**src/rtl/seg_chain_driver.sv**
```systemverilog
// seg_chain_driver: serialises a NUM_DIGITS*SEG_WIDTH-bit segment frame into
// an external shift-register chain (sclk_o / data_o / latch_o). Supports a
// programmable serial-clock divider, a selectable bit order and a one-deep
// pending-frame buffer with overrun reporting.
// Optional: define SEG_CHAIN_DRIVER_DIM_EN to add brightness_i / oe_n_o PWM
// dimming. Without it the board ties the chain's OE pin low (always on).
module seg_chain_driver #(
  parameter int NUM_DIGITS   = 6,
  parameter int SEG_WIDTH    = 7,
  parameter int SCLK_DIV     = 1,
  parameter int LATCH_CYCLES = 1
) (
  input  logic                            clk_i,
  input  logic                            rst_i,
  input  logic                            start_i,
  input  logic [NUM_DIGITS*SEG_WIDTH-1:0] data_i,
  input  logic                            lsb_first_i,
`ifdef SEG_CHAIN_DRIVER_DIM_EN
  input  logic [3:0]                      brightness_i,
  output logic                            oe_n_o,
`endif
  output logic                            busy_o,
  output logic                            sclk_o,
  output logic                            data_o,
  output logic                            latch_o,
  output logic                            frame_done_o,
  output logic                            overrun_o
);

  localparam int W  = NUM_DIGITS * SEG_WIDTH;
  localparam int BW = $clog2(W + 1);
  localparam int DW = $clog2(SCLK_DIV + 1);
  localparam int LW = $clog2(LATCH_CYCLES + 1);

  localparam logic [BW-1:0] LAST_BIT = BW'(W - 1);
  localparam logic [DW-1:0] DIV_LAST = DW'(SCLK_DIV - 1);
  localparam logic [LW-1:0] LAT_LAST = LW'(LATCH_CYCLES - 1);

  typedef enum logic [1:0] {IDLE, SHIFT_LO, SHIFT_HI, LATCH} state_t;

  state_t        state;
  logic [W-1:0]  act_q;    // active frame, current bit at MSB
  logic [W-1:0]  pend_q;   // queued frame, already in transmit order
  logic          pend_v;
  logic [BW-1:0] bit_cnt;
  logic [DW-1:0] div_cnt;
  logic [LW-1:0] lat_cnt;

  logic [W-1:0]  data_ord;
  logic [W-1:0]  act_shl;
  logic [W-1:0]  launch_data;
  logic          div_done;
  logic          lat_done;

  // Put the incoming frame in transmit order so the shifter always sends MSB first
  always_comb begin
    data_ord = data_i;
    if (lsb_first_i)
      for (int i = 0; i < W; i++) data_ord[i] = data_i[W-1-i];
  end

  assign act_shl     = act_q << 1;
  assign div_done    = (div_cnt == DIV_LAST);
  assign lat_done    = (state == LATCH) && (lat_cnt == LAT_LAST);
  // At the end of LATCH a queued frame wins; otherwise a same-cycle start goes straight out
  assign launch_data = pend_v ? pend_q : data_ord;

  // Main sequencer: shift, clock divider, latch and back-to-back relaunch
  always_ff @(posedge clk_i or negedge rst_i) begin
    if (!rst_i) begin
      state        <= IDLE;
      act_q        <= '0;
      bit_cnt      <= '0;
      div_cnt      <= '0;
      lat_cnt      <= '0;
      busy_o       <= 1'b0;
      sclk_o       <= 1'b0;
      data_o       <= 1'b0;
      latch_o      <= 1'b0;
      frame_done_o <= 1'b0;
    end else begin
      frame_done_o <= 1'b0;
      case (state)
        IDLE: begin
          if (start_i) begin
            act_q   <= data_ord;
            data_o  <= data_ord[W-1];
            busy_o  <= 1'b1;
            bit_cnt <= '0;
            div_cnt <= '0;
            state   <= SHIFT_LO;
          end
        end
        SHIFT_LO: begin
          if (div_done) begin
            div_cnt <= '0;
            sclk_o  <= 1'b1;
            state   <= SHIFT_HI;
          end else begin
            div_cnt <= div_cnt + 1'b1;
          end
        end
        SHIFT_HI: begin
          if (div_done) begin
            div_cnt <= '0;
            sclk_o  <= 1'b0;
            if (bit_cnt == LAST_BIT) begin
              data_o  <= 1'b0;
              latch_o <= 1'b1;
              lat_cnt <= '0;
              state   <= LATCH;
            end else begin
              bit_cnt <= bit_cnt + 1'b1;
              act_q   <= act_shl;
              data_o  <= act_shl[W-1];
              state   <= SHIFT_LO;
            end
          end else begin
            div_cnt <= div_cnt + 1'b1;
          end
        end
        LATCH: begin
          if (lat_done) begin
            latch_o      <= 1'b0;
            frame_done_o <= 1'b1;
            if (pend_v || start_i) begin
              act_q   <= launch_data;
              data_o  <= launch_data[W-1];
              bit_cnt <= '0;
              div_cnt <= '0;
              state   <= SHIFT_LO;
            end else begin
              busy_o  <= 1'b0;
              state   <= IDLE;
            end
          end else begin
            lat_cnt <= lat_cnt + 1'b1;
          end
        end
        default: state <= IDLE;
      endcase
    end
  end

  // Pending buffer: latest start during a transfer wins, overwrite flags overrun
  always_ff @(posedge clk_i or negedge rst_i) begin
    if (!rst_i) begin
      pend_q    <= '0;
      pend_v    <= 1'b0;
      overrun_o <= 1'b0;
    end else begin
      overrun_o <= 1'b0;
      if (start_i && (state != IDLE) && !(lat_done && !pend_v)) begin
        // On the last LATCH cycle the old pending frame is being launched, so no overrun
        pend_q    <= data_ord;
        pend_v    <= 1'b1;
        overrun_o <= pend_v && !lat_done;
      end else if (lat_done && pend_v) begin
        pend_v <= 1'b0;
      end
    end
  end

`ifdef SEG_CHAIN_DRIVER_DIM_EN
  logic [3:0] pwm_cnt;
  logic [3:0] pwm_nxt;
  logic [3:0] bright_q;
  logic [3:0] bright_nxt;
  logic       latch_nxt;

  assign pwm_nxt    = pwm_cnt + 4'd1;
  assign bright_nxt = (pwm_cnt == 4'hF) ? brightness_i : bright_q;
  assign latch_nxt  = ((state == SHIFT_HI) && div_done && (bit_cnt == LAST_BIT)) ||
                      ((state == LATCH) && !lat_done);

  // Free-running PWM; brightness takes effect at each wrap, OE forced off while latching
  always_ff @(posedge clk_i or negedge rst_i) begin
    if (!rst_i) begin
      pwm_cnt  <= '0;
      bright_q <= '0;
      oe_n_o   <= 1'b1;
    end else begin
      pwm_cnt  <= pwm_nxt;
      bright_q <= bright_nxt;
      oe_n_o   <= latch_nxt || (pwm_nxt >= bright_nxt);
    end
  end
`endif

endmodule

```
**config.mk**
```make
export PLATFORM = asap7
export DESIGN_NAME = seg_chain_driver
export DESIGN_NICKNAME = d
export VERILOG_FILES = /design/src/rtl/seg_chain_driver.sv
export SDC_FILE = /design/constraint.sdc
export NUM_CORES = 1
export LEC_CHECK = 0
export ABC_AREA = 1
export BUFFER_PORTS_ARGS = -buffer_cell BUFx2_ASAP7_75t_R
export CAP_MARGIN = 25
export CELL_PAD_IN_SITES_DETAIL_PLACEMENT = 2
export CELL_PAD_IN_SITES_GLOBAL_PLACEMENT = 2
export CORE_ASPECT_RATIO = 0.6
export CORE_UTILIZATION = 41
export CORNER = BC
export DETAILED_ROUTE_END_ITERATION = 16
export PLACE_DENSITY = 0.83
export SETUP_SLACK_MARGIN = 2.0
export SYNTH_ARGS = -nofsm -noshare
export SYNTH_HDL_FRONTEND = slang
export SYNTH_SLANG_ARGS = --single-unit
```
**constraint.sdc**
```tcl
# times in ps, capacitances in fF
create_clock -name clk_i -period 270 [get_ports clk_i]
set_input_delay 81 -clock clk_i [delete_from_list [all_inputs] [get_ports clk_i]]
set_output_delay 81 -clock clk_i [all_outputs]
set_load 2 [all_outputs]
```
==> impl_results.md, run 1 <==
- VDD IR max: approximately 3.4 mV
- Final HPWL DP: roughly 1600 µm
- Max Cap Violations: 0
- Max_slew headroom: 0.4510
- Starting density of the core: 0.4151
- Via count: 7300
- GR Overflow Total: 0
- Gpl congestion: between 0.5 and 0.6
- Crit-path max FO: 38
- Core area: approximately 250 µm²
- Largest stage delay, worst path: 67 ps
- Worst R2R Start: state[0]$_DFFE_PN0P_
- Final Hold Fails: 0
- Hold Buf Count CTS: 0
- Endpoints failing setup: 0
- Tot GR Track Use: 0.09037
- Setup crit start kind: flip-flop
- Cell area after synthesis: 102.9 µm²
- Fraction of layout cells with a size suffix above 1: 0.1374
- Post-synthesis sequential area ratio: 0.3645
- Pleak: approximately 55 nW
- Instance count on the critical path: 7
- Routed WL per cell: around 2.2 µm
- Critical path arrival: just over 300 ps
- Total CTS buffers: 9
- Hold Path Class: in -> async
- Routed Antenna Nets: 0
- Die Y: about 14 µm
- Skew-Pair Late Insertion Delay: roughly 53 ps
- CTS H-Tree Depth: 3
- Max-slew violations: 0
- Post-CTS Setup Bufs: 0
- Worst R2R Path Depth: 7
- Fill cells: 1615
- TritonCTS Sinks: slightly below 100
- Avg Cell Area, Syn: 0.1273 µm²
- DRC viols: 0
- #FFs+latches synth: 99
- RSZ-0062 raised after global routing: false
- First-pass GRT wire length: 3682 µm
- Worst EP required: between 300 and 400 ps
- Least-Margin Pin Slew: 175.7 ps
- Number of distinct library cells after synthesis: 24
- DR vias/cell: ~7
- Fmax: roughly 3.8 GHz
- Fin Setup TNS: 0 ps
- Critical Path Most Common Cell: OAI21x1
- Yosys warns: 1
- WL final: ~2300 µm
- Total power: 1.154 mW
- Worst path slowest cell: DFFASRHQNx1
- Die Span X: around 22 µm
- Final #Nets: between 900 and 1000
- Clk buf depth: 2
- IO Pins: 52
- Iter 0 DRT Violations: 70
- Worst Skew: about 4.1 ps
- Run status: finished, final reports clean
- Post-Syn Instances: between 800 and 900
- Critical path type: reg -> reg
- Layout area overhead: 11.54%
- Period utilisation layout: 0.9735
- Post-CTS sizing: 0
- Worst-path cell chain: NOR2x2 > AND2x4 > INVx1 > OAI21x1 > BUFx6f > NAND2x1 > OAI21x1
- Clk root buf: BUFx4
- Crit-path leading delay family: simple AND/OR/NAND/NOR gates
- Port Buffers: 51
- DRT Pass-1 Iters: 3
- Reg-to-reg slack, setup: between 7 and 8 ps
- Tmin final: 262.8 ps
- Worst Setup End Kind: flip-flop
- Worst r2r dst: pend_q[20]$_DFFE_PN0P_
- CTS tree: built
- Die area: 320.6 µm²
- CP bufs+invs: 2
- CTS clock-pin slew for the worst setup and hold paths: around 22 ps
- Number of global-route vias before repair: just under 7000
- ANT cells: 0
- PwrDens: roughly 10000 nW/µm²
- Std cell rows: between 40 and 50
- Largest net degree at the start of global routing: 53
[cells by family after synthesis]
family | synth area share
flops | 0.3645
buf+inv | 0.09588
simple gates | 0.1858
other cells | 0.0004249
compound gates | 0.3502
xor+xnor | 0.003116
[sequential cells by signal, indices dropped and copies added (netlist names), 2 cells and up]
name,cells
state,2
bit_cnt,6
pend_q,42
act_q,41
[area by class of cell]
cell class | instances | area (µm²) | share of cell area
Tie cell | 99 | 4.330 | 0.03771
Timing Repair Buffer | 79 | 7.100 | 0.06183
Clock buffer | 16 | 1.954 | 0.01701
Sequential cell | 99 | 37.53 | 0.3268
Tap cell | 90 | 2.624 | 0.02285
Multi-Input combinational cell | 526 | 55.70 | 0.4850
Inverter | 127 | 5.599 | 0.04876
[cells in the final DEF (no fill, tap or decap)]
cell type	netlist	final
AND2x2	2	2
AND2x4	1	1
AND3x1	2	2
AO21x1	8	8
AOI21x1	44	44
BUFx12	0	2
BUFx2	48	54
BUFx24	0	1
BUFx3	6	17
BUFx4	0	9
BUFx6f	1	10
BUFx8	0	2
DFFASRHQNx1	99	99
INVx1	126	125
INVx2	0	1
INVx3	1	1
NAND2x1	139	139
NAND2x2	2	2
NAND3x1	4	4
NOR2x1	54	53
NOR2x2	1	2
NOR3x1	3	2
NOR3x2	0	1
OA21x2	23	23
OAI21x1	239	239
OR3x1	1	1
OR4x1	1	1
TIEHIx1	1	99
XOR2x2	2	2
[per-layer routing]
layer	global-route usage	routed length (µm)	vias to the layer above
M2	0.2120	972	4272
M4	0.03028	142	56
M1	-	-	2736
M5	0.01727	47	0
M3	0.1806	1108	236
M7	0	0	-
M6	0	0	0
[through the flow]
step	hold WS [ps]	setup WS, ps	std cells	utilization	instance area [µm²]
global route	38.24	6.910	1036	0.4630	114.8
floorplan	44.70	45.00	907	-	107.2
CTS	40.37	28.83	1036	0.4630	114.8
finish	40.97	7.159	1036	0.4630	114.8
detailed placement	46.10	33.23	1020	0.4551	112.9
global placement	45.55	37.83	1020	0.4551	112.9
[worst max-delay path by stage]
stage | from | endpoint | slack, ps
final | state[0]$_DFFE_PN0P_ | pend_q[20]$_DFFE_PN0P_ | 7
after global routing | state[0]$_DFFE_PN0P_ | pend_q[20]$_DFFE_PN0P_ | 7
after CTS | state[0]$_DFFE_PN0P_ | pend_q[17]$_DFFE_PN0P_ | 29
after detailed placement | start_i | act_q[17]$_DFFE_PN0P_ | 33
after global placement | start_i | act_q[23]$_DFFE_PN0P_ | 38
after floorplan | lsb_first_i | act_q[17]$_DFFE_PN0P_ | 45
[cells in the mapped netlist]
cell	instances	area (µm²)
OAI21x1	239	27.88
BUFx6f	1	0.1458
OR4x1	1	0.1021
INVx1	126	5.511
NAND2x2	2	0.2916
BUFx3	6	0.5249
NOR2x2	1	0.1458
NOR3x1	3	0.4811
AO21x1	8	0.6998
XOR2x2	2	0.3208
OR3x1	1	0.08748
AND3x1	2	0.1750
OA21x2	23	2.347
DFFASRHQNx1	99	37.53
AND2x2	2	0.1750
BUFx4f	1	0.1166
AOI21x1	44	5.132
NOR2x1	54	4.724
NAND2x1	139	12.16
NAND3x1	4	0.6415
TIEHIx1	1	0.04374
INVx3	1	0.07290
BUFx2	48	3.499
AND2x4	1	0.1458
[power by group]
group	internal [mW]	switching [mW]
Sequential	0.478	0.0152
Combinational	0.0945	0.199
Clock	0.177	0.190
Power figures use the tool's default switching activity.
==> run 2: changes to the inputs <==
--- a/config.mk
+++ b/config.mk
@@ -5,13 +5,12 @@
 export SDC_FILE = /design/constraint.sdc
 export NUM_CORES = 1
 export LEC_CHECK = 0
-export ABC_AREA = 1
 export BUFFER_PORTS_ARGS = -buffer_cell BUFx2_ASAP7_75t_R
 export CAP_MARGIN = 25
 export CELL_PAD_IN_SITES_DETAIL_PLACEMENT = 2
 export CELL_PAD_IN_SITES_GLOBAL_PLACEMENT = 2
 export CORE_ASPECT_RATIO = 0.6
-export CORE_UTILIZATION = 41
+export CORE_UTILIZATION = 42
 export CORNER = BC
 export DETAILED_ROUTE_END_ITERATION = 16
 export PLACE_DENSITY = 0.83
==> run 2 against run 1 <==
  * Synthesized cell count shrank 25%
  * Clock power shrank 13%
  * Combinational power shrank 49%
  * Critical path depth shrank 1
  * Fmax grew 12%
  * Register-to-register slack gained 29 ps
  * Sequential share of layout area grew 6.3 points
  * Worst setup slack gained 29 ps
  * Area after synthesis shrank 16%
  * Clock skew grew 0.41 ps
  * Clock-buffer cell count shrank 6
  * Final cell count shrank 21%
  * Largest power group unchanged
==> impl_results.md, run 2 <==
- Top Registers: pend_q x42, act_q x41, bit_cnt x6
- Worst R2R Start: state[0]$_DFFE_PN0P_
- TritonCTS Sinks: 99
- Final core utilization: 0.4813
- Number of global-route vias before repair: around 6400
- Least-Margin Pin Slew: 100.7 ps
- Die Y: 13.14 µm
- Tot GR Track Use: 0.09781
- Avg Cell Area, Syn: 0.1435 µm²
- Largest net degree at the start of global routing: slightly below 50
- Clk root buf: BUFx4
- Iter 0 DRT Violations: 113
- DRT Pass-1 Iters: 3
- DR vias/cell: roughly 8.0
- Number of distinct library cells after synthesis: 27
- Run status: finished, final reports clean
- CTS tree: built
- VDD IR max: 3.273 mV
- Cell area after synthesis: between 80 and 90 µm²
- Critical path type: reg -> reg
- Hold_ws: 36.94 ps
- Std cell rows: 40
- Largest family of logic cells by synthesized area: compound AO/OA/AOI/OAI gates
- Max_slew headroom: 0.6854
- PwrDens: 9345 nW/µm²
- Critical Path Most Common Cell: BUFx6f
- Yosys warns: 1
- Final Hold Fails: 0
- Post-synthesis sequential area ratio: 0.4317
- Worst Skew: around 4.5 ps
- Final #Nets: 777
- Final HPWL DP: 1388 µm
- Via count: 6528
- Fraction of layout cells with a size suffix above 1: 0.3156
- Die area: around 270 µm²
- Total power: 0.8998 mW
- Crit-path max FO: between 40 and 50
- Hold Path Class: in -> reg
- CTS clock-pin slew for the worst setup and hold paths: about 24 ps
- Worst EP required: roughly 310 ps
- Critical path arrival: between 200 and 300 ps
- XOR/XNOR Fraction of Synth Area: 0
- Synth async-reset ratio: 1.000
- Die Span X: 20.57 µm
- Worst Setup End Kind: flip-flop
- Max Cap Violations: 0
- Routed WL per cell: roughly 2.6 µm
- Top cell type's share of synthesized area: 0.4317
- ANT cells: 0
- Ys flop type: DFFASRHQNx1
- Post-CTS Setup Bufs: 0
- Starting density of the core: 0.4346
- RSZ-0062 raised after global routing: false
- Clk buf depth: 2
- Post-CTS sizing: 0
- Worst min-delay path endpoint: overrun_o$_DFF_PN0_
- Compound-cell area share of the yosys netlist: 0.3356
- Fin Setup TNS: 0 ps
- First-pass GRT wire length: 3415 µm
- Synth cell count leaders: DFFASRHQNx1 (99), OA21x2 (88), OAI21x1 (82)
- Count leader, synth: DFFASRHQNx1
- Worst-path cell chain: BUFx6f > AND2x2 > AND3x2 > BUFx6f > OR3x1 > AO32x1
- Post-synthesis adder-cell area fraction: 0.001509
- Worst R2R Path Depth: 6
- Max FFs per register: between 40 and 50
- Largest stage delay, worst path: roughly 51 ps
- Worst path slowest cell: DFFASRHQNx1
- WL final: between 2000 and 2500 µm
- Pleak: between 50 and 60 nW
- Hold Path Depth: 2
- Layout area overhead: 10.75%
- Period utilisation layout: 0.8675
- Hold Buf Count CTS: 0
- Gpl congestion: 0.5389
- Max-slew violations: 0
- Worst r2r dst: bit_cnt[1]$_DFFE_PN0P_
- Synth area leaders: DFFASRHQNx1 (43%), OAI21x1 (11%), OA21x2 (10%)
- Most frequent cells in the layout: DFFASRHQNx1 (99), TIEHIx1 (99), OA21x2 (88), OAI21x1 (82), AO21x1 (52)
- CP Launch Point: state[0]$_DFFE_PN0P_
- CP bufs+invs: 2
- Tmin final: between 200 and 250 ps
- DRC viols: 0
- CTS H-Tree Depth: 3
- Core area: 200.0 µm²
- IO Pins: 52
- Fmax: roughly 4.3 GHz
- Total CTS buffers: 9
- Endpoints failing setup: 0
- Top reg by flops: pend_q
- GR Overflow Total: 0
- Routed Antenna Nets: 0
- Largest area contributor in the netlist: DFFASRHQNx1
- Port Buffers: 51
- Reg-to-reg slack, setup: 36 ps
- #FFs+latches synth: a little under 100
- Skew-Pair Late Insertion Delay: 52 ps
- Simple-Gate Fraction of Synth Area: 0.1605
- Hold path start: start_i
- Crit-path leading delay family: simple AND/OR/NAND/NOR gates
- Post-Syn Instances: approximately 610
- Setup crit start kind: flip-flop
==> run 2: stage by stage <==
step | setup WS (ps) | instance area [µm²] | std cells
floorplan | 42.89 | 91.23 | 704
global placement | 31.58 | 94.70 | 800
detailed placement | 27.50 | 94.70 | 800
CTS | 32.63 | 96.29 | 815
global route | 27.49 | 96.29 | 815
finish | 35.78 | 96.29 | 815
==> run 2: report_power, final <==
group	total (mW)	internal, mW	switching (mW)
registers	0.429	0.410	0.0197
clock network	0.319	0.118	0.202
logic	0.151	0.0717	0.0793
total	0.900	0.599	0.301
==> run 2: worst max path at each step <==
| stage | endpoint | depth (start not counted) |
|---|---|---|
| 6_report | bit_cnt[1]$_DFFE_PN0P_ | 6 |
| 3_3_place_gp | bit_cnt[1]$_DFFE_PN0P_ | 7 |
| 2_1_floorplan | act_q[10]$_DFFE_PN0P_ | 8 |
| 5_1_grt | bit_cnt[1]$_DFFE_PN0P_ | 6 |
| 4_1_cts | bit_cnt[1]$_DFFE_PN0P_ | 6 |
| 3_5_place_dp | bit_cnt[1]$_DFFE_PN0P_ | 7 |
==> run 2: layout make-up <==
cell class	count	area, µm²
Clock buffer	10	1.152
Clock inverter	5	0.4374
Fill cell	1273	103.8
Inverter	21	0.9623
Multi-Input combinational cell	427	43.29
Sequential cell	99	37.53
Tap cell	80	2.333
Tie cell	99	4.330
Timing Repair Buffer	74	6.255
==> run 2: kinds of logic (layout without fill, tap and decap cells) <==
family / count (synthesis) / in the layout
compound gates: 268 / 268
flops: 99 / 99
buf+inv: 79 / 110
simple gates: 158 / 158
other cells: 1 / 99
fa+ha+maj: 1 / 1
==> run 2: routing by layer <==
metal | wire length (µm) | vias to the layer above | global-route usage
M1 | - | 2275 | -
M2 | 858 | 3873 | 0.2298
M3 | 1087 | 339 | 0.2036
M4 | 175 | 41 | 0.02653
M5 | 32 | 0 | 0.01534
M6 | 0 | 0 | 0
M7 | 0 | - | 0
==> run 2: worst register-to-register path: cells and delay by family (launching register included) <==
kind / cells / stage delay, ps
flops: 1 / 51
simple gates: 3 / 91
compound gates: 1 / 18
buf+inv: 2 / 64
==> run 3: changes to the inputs <==
--- a/config.mk
+++ b/config.mk
@@ -7,13 +7,11 @@
 export LEC_CHECK = 0
 export BUFFER_PORTS_ARGS = -buffer_cell BUFx2_ASAP7_75t_R
 export CAP_MARGIN = 25
-export CELL_PAD_IN_SITES_DETAIL_PLACEMENT = 2
-export CELL_PAD_IN_SITES_GLOBAL_PLACEMENT = 2
 export CORE_ASPECT_RATIO = 0.6
-export CORE_UTILIZATION = 42
+export CORE_UTILIZATION = 60
 export CORNER = BC
 export DETAILED_ROUTE_END_ITERATION = 16
-export PLACE_DENSITY = 0.83
+export PLACE_DENSITY = 0.81
 export SETUP_SLACK_MARGIN = 2.0
 export SYNTH_ARGS = -nofsm -noshare
 export SYNTH_HDL_FRONTEND = slang
==> run 3 against run 2 <==
  * Hold slack better by 1.9 ps
  * Combinational power about the same
  * Clock power is 3% higher
  * Critical path depth unchanged
  * Die area decreased by 27%
  * Total power up 0.81%
  * Critical path type unchanged
  * Largest cell class unchanged
  * Worst setup slack worse by 6.8 ps
  * Sequential cell count unchanged
  * Register-to-register slack worse by 7 ps
==> impl_results.md, run 3 (synthesis gave the netlist of run 2 again) <==
- PwrDens: approximately 9400 nW/µm²
- DRT Pass-1 Iters: 4
- Setup crit start kind: flip-flop
- Fmax: 4.149 GHz
- WL final: around 1900 µm
- Worst EP required: around 310 ps
- Top reg by flops: pend_q
- CTS clock-pin slew for the worst setup and hold paths: ~22 ps
- ANT cells: 0
- Run status: finished, final reports clean
- Iter 0 DRT Violations: about 160
- Fin Setup TNS: 0 ps
- Crit-path max FO: 48
- Die area: about 200 µm²
- CTS tree: built
- Max Cap Violations: 0
- Routed WL per cell: between 2 and 2.5 µm
- Number of global-route vias before repair: ~5900
- Hold Path Depth: 1
- Gpl congestion: ~0.56
- Max FFs per register: 42
- Port Buffers: 51
- Final worst slack: around 29 ps
- Endpoints failing setup: 0
- Final Hold Fails: 0
- VDD IR max: approximately 3.6 mV
- TritonCTS Sinks: slightly below 100
- DR vias/cell: around 8
- Worst Setup End Kind: flip-flop
- CTS H-Tree Depth: 3
- GR Overflow Total: 0
- First-pass GRT wire length: 3036 µm
- Most frequent cells in the layout: DFFASRHQNx1 (99), TIEHIx1 (99), OA21x2 (88), OAI21x1 (82), BUFx2 (53)
- Tmin final: around 240 ps
- Hold Buf Count CTS: 0
- Die Span X: between 15 and 20 µm
- Final Instance Area: 96.05 µm²
- Final HPWL DP: about 1200 µm
- Core area: around 140 µm²
- Least-Margin Pin Slew: around 110 ps
- Die Y: 11.32 µm
- Reg-to-reg slack, setup: 29 ps
- Hold Path Class: reg -> reg
- Starting density of the core: 0.6111
- Critical path type: reg -> reg
- Worst r2r dst: act_q[0]$_DFFE_PN0P_
- Worst R2R Path Depth: 6
- Clk root buf: BUFx4
- Tot GR Track Use: 0.1191
- Period utilisation layout: 0.8927
- Post-CTS Setup Bufs: 0
- Worst Skew: slightly above 4 ps
- Max-slew violations: 0
- Fraction of layout cells with a size suffix above 1: 0.3134
- Post-CTS sizing: 0
- Top Registers: pend_q x42, act_q x41, bit_cnt x6
- Skew-Pair Late Insertion Delay: around 50 ps
- Post-DP Area: about 94 µm²
- Pleak: approximately 56 nW
- RSZ-0062 raised after global routing: false
- Final #Nets: between 700 and 800
- DRC viols: 0
- Hold path start: latch_o$_DFFE_PN0P_
- Largest net degree at the start of global routing: approximately 50
- Std cell rows: 34
- Via count: 6501
- Layout area overhead: 10.48%
- Routed Antenna Nets: 0
- Total CTS buffers: 9
- IO Pins: between 50 and 60
- Worst R2R Start: state[0]$_DFFE_PN0P_
- Max_slew headroom: 0.6441
- Critical path arrival: ~280 ps
- Worst min-delay path endpoint: latch_o$_DFFE_PN0P_
- Clk buf depth: 2
- Dpl ws: approximately 39 ps
[run 3: per-stage QoR]
stage	util	instances	total power, mW	hold slack (ps)
floorplan	-	704	0.5515	36.95
global placement	0.6630	786	0.5865	38.01
detailed placement	0.6630	786	0.5894	39.01
CTS	0.6751	802	0.9026	38.99
global route	0.6751	802	0.9280	37.74
finish	0.6751	802	0.9071	38.83
[run 3: worst max path at each step]
stage                                     from                     end  slack, ps  cells past startpoint
after floorplan                        start_i   act_q[10]$_DFFE_PN0P_         43                      8
after global placement                 start_i  pend_q[38]$_DFFE_PN0P_         41                      6
after detailed placement               start_i  pend_q[38]$_DFFE_PN0P_         39                      6
after CTS                 state[0]$_DFFE_PN0P_    act_q[0]$_DFFE_PN0P_         37                      6
after global routing      state[0]$_DFFE_PN0P_  bit_cnt[1]$_DFFE_PN0P_         28                      6
final                     state[0]$_DFFE_PN0P_    act_q[0]$_DFFE_PN0P_         29                      6
[run 3: where the power goes]
group / total (mW) / internal (mW) / switching (mW)
registers: 0.430 / 0.410 / 0.0201
logic: 0.150 / 0.0718 / 0.0782
clock network: 0.327 / 0.138 / 0.189
total: 0.907 / 0.619 / 0.288
[run 3: area by class of cell]
cell class	instances	area [µm²]
clock buffers	13	1.473
inverters	21	0.9623
well taps	68	1.983
tie cells	99	4.330
repair buffers	72	6.255
fillers	752	46.22
multi-input cells	427	43.27
clock inverters	3	0.2479
flip-flops and latches	99	37.53
[run 3: critical path, cell delays in order, from the launching register on]
cell	delay, ps
DFFASRHQNx1	50
BUFx6f	28
AND2x2	31
AND3x1	26
BUFx6f	30
OR4x1	21
OA21x2	16
[run 3: layer usage]
layer	up-vias	GRT usage	routed length (µm)
M1	2272	-	-
M2	3599	0.3037	661
M3	576	0.2322	901
M4	52	0.02844	269
M5	2	0.01901	35
M6	0	0	2
M7	-	0	0
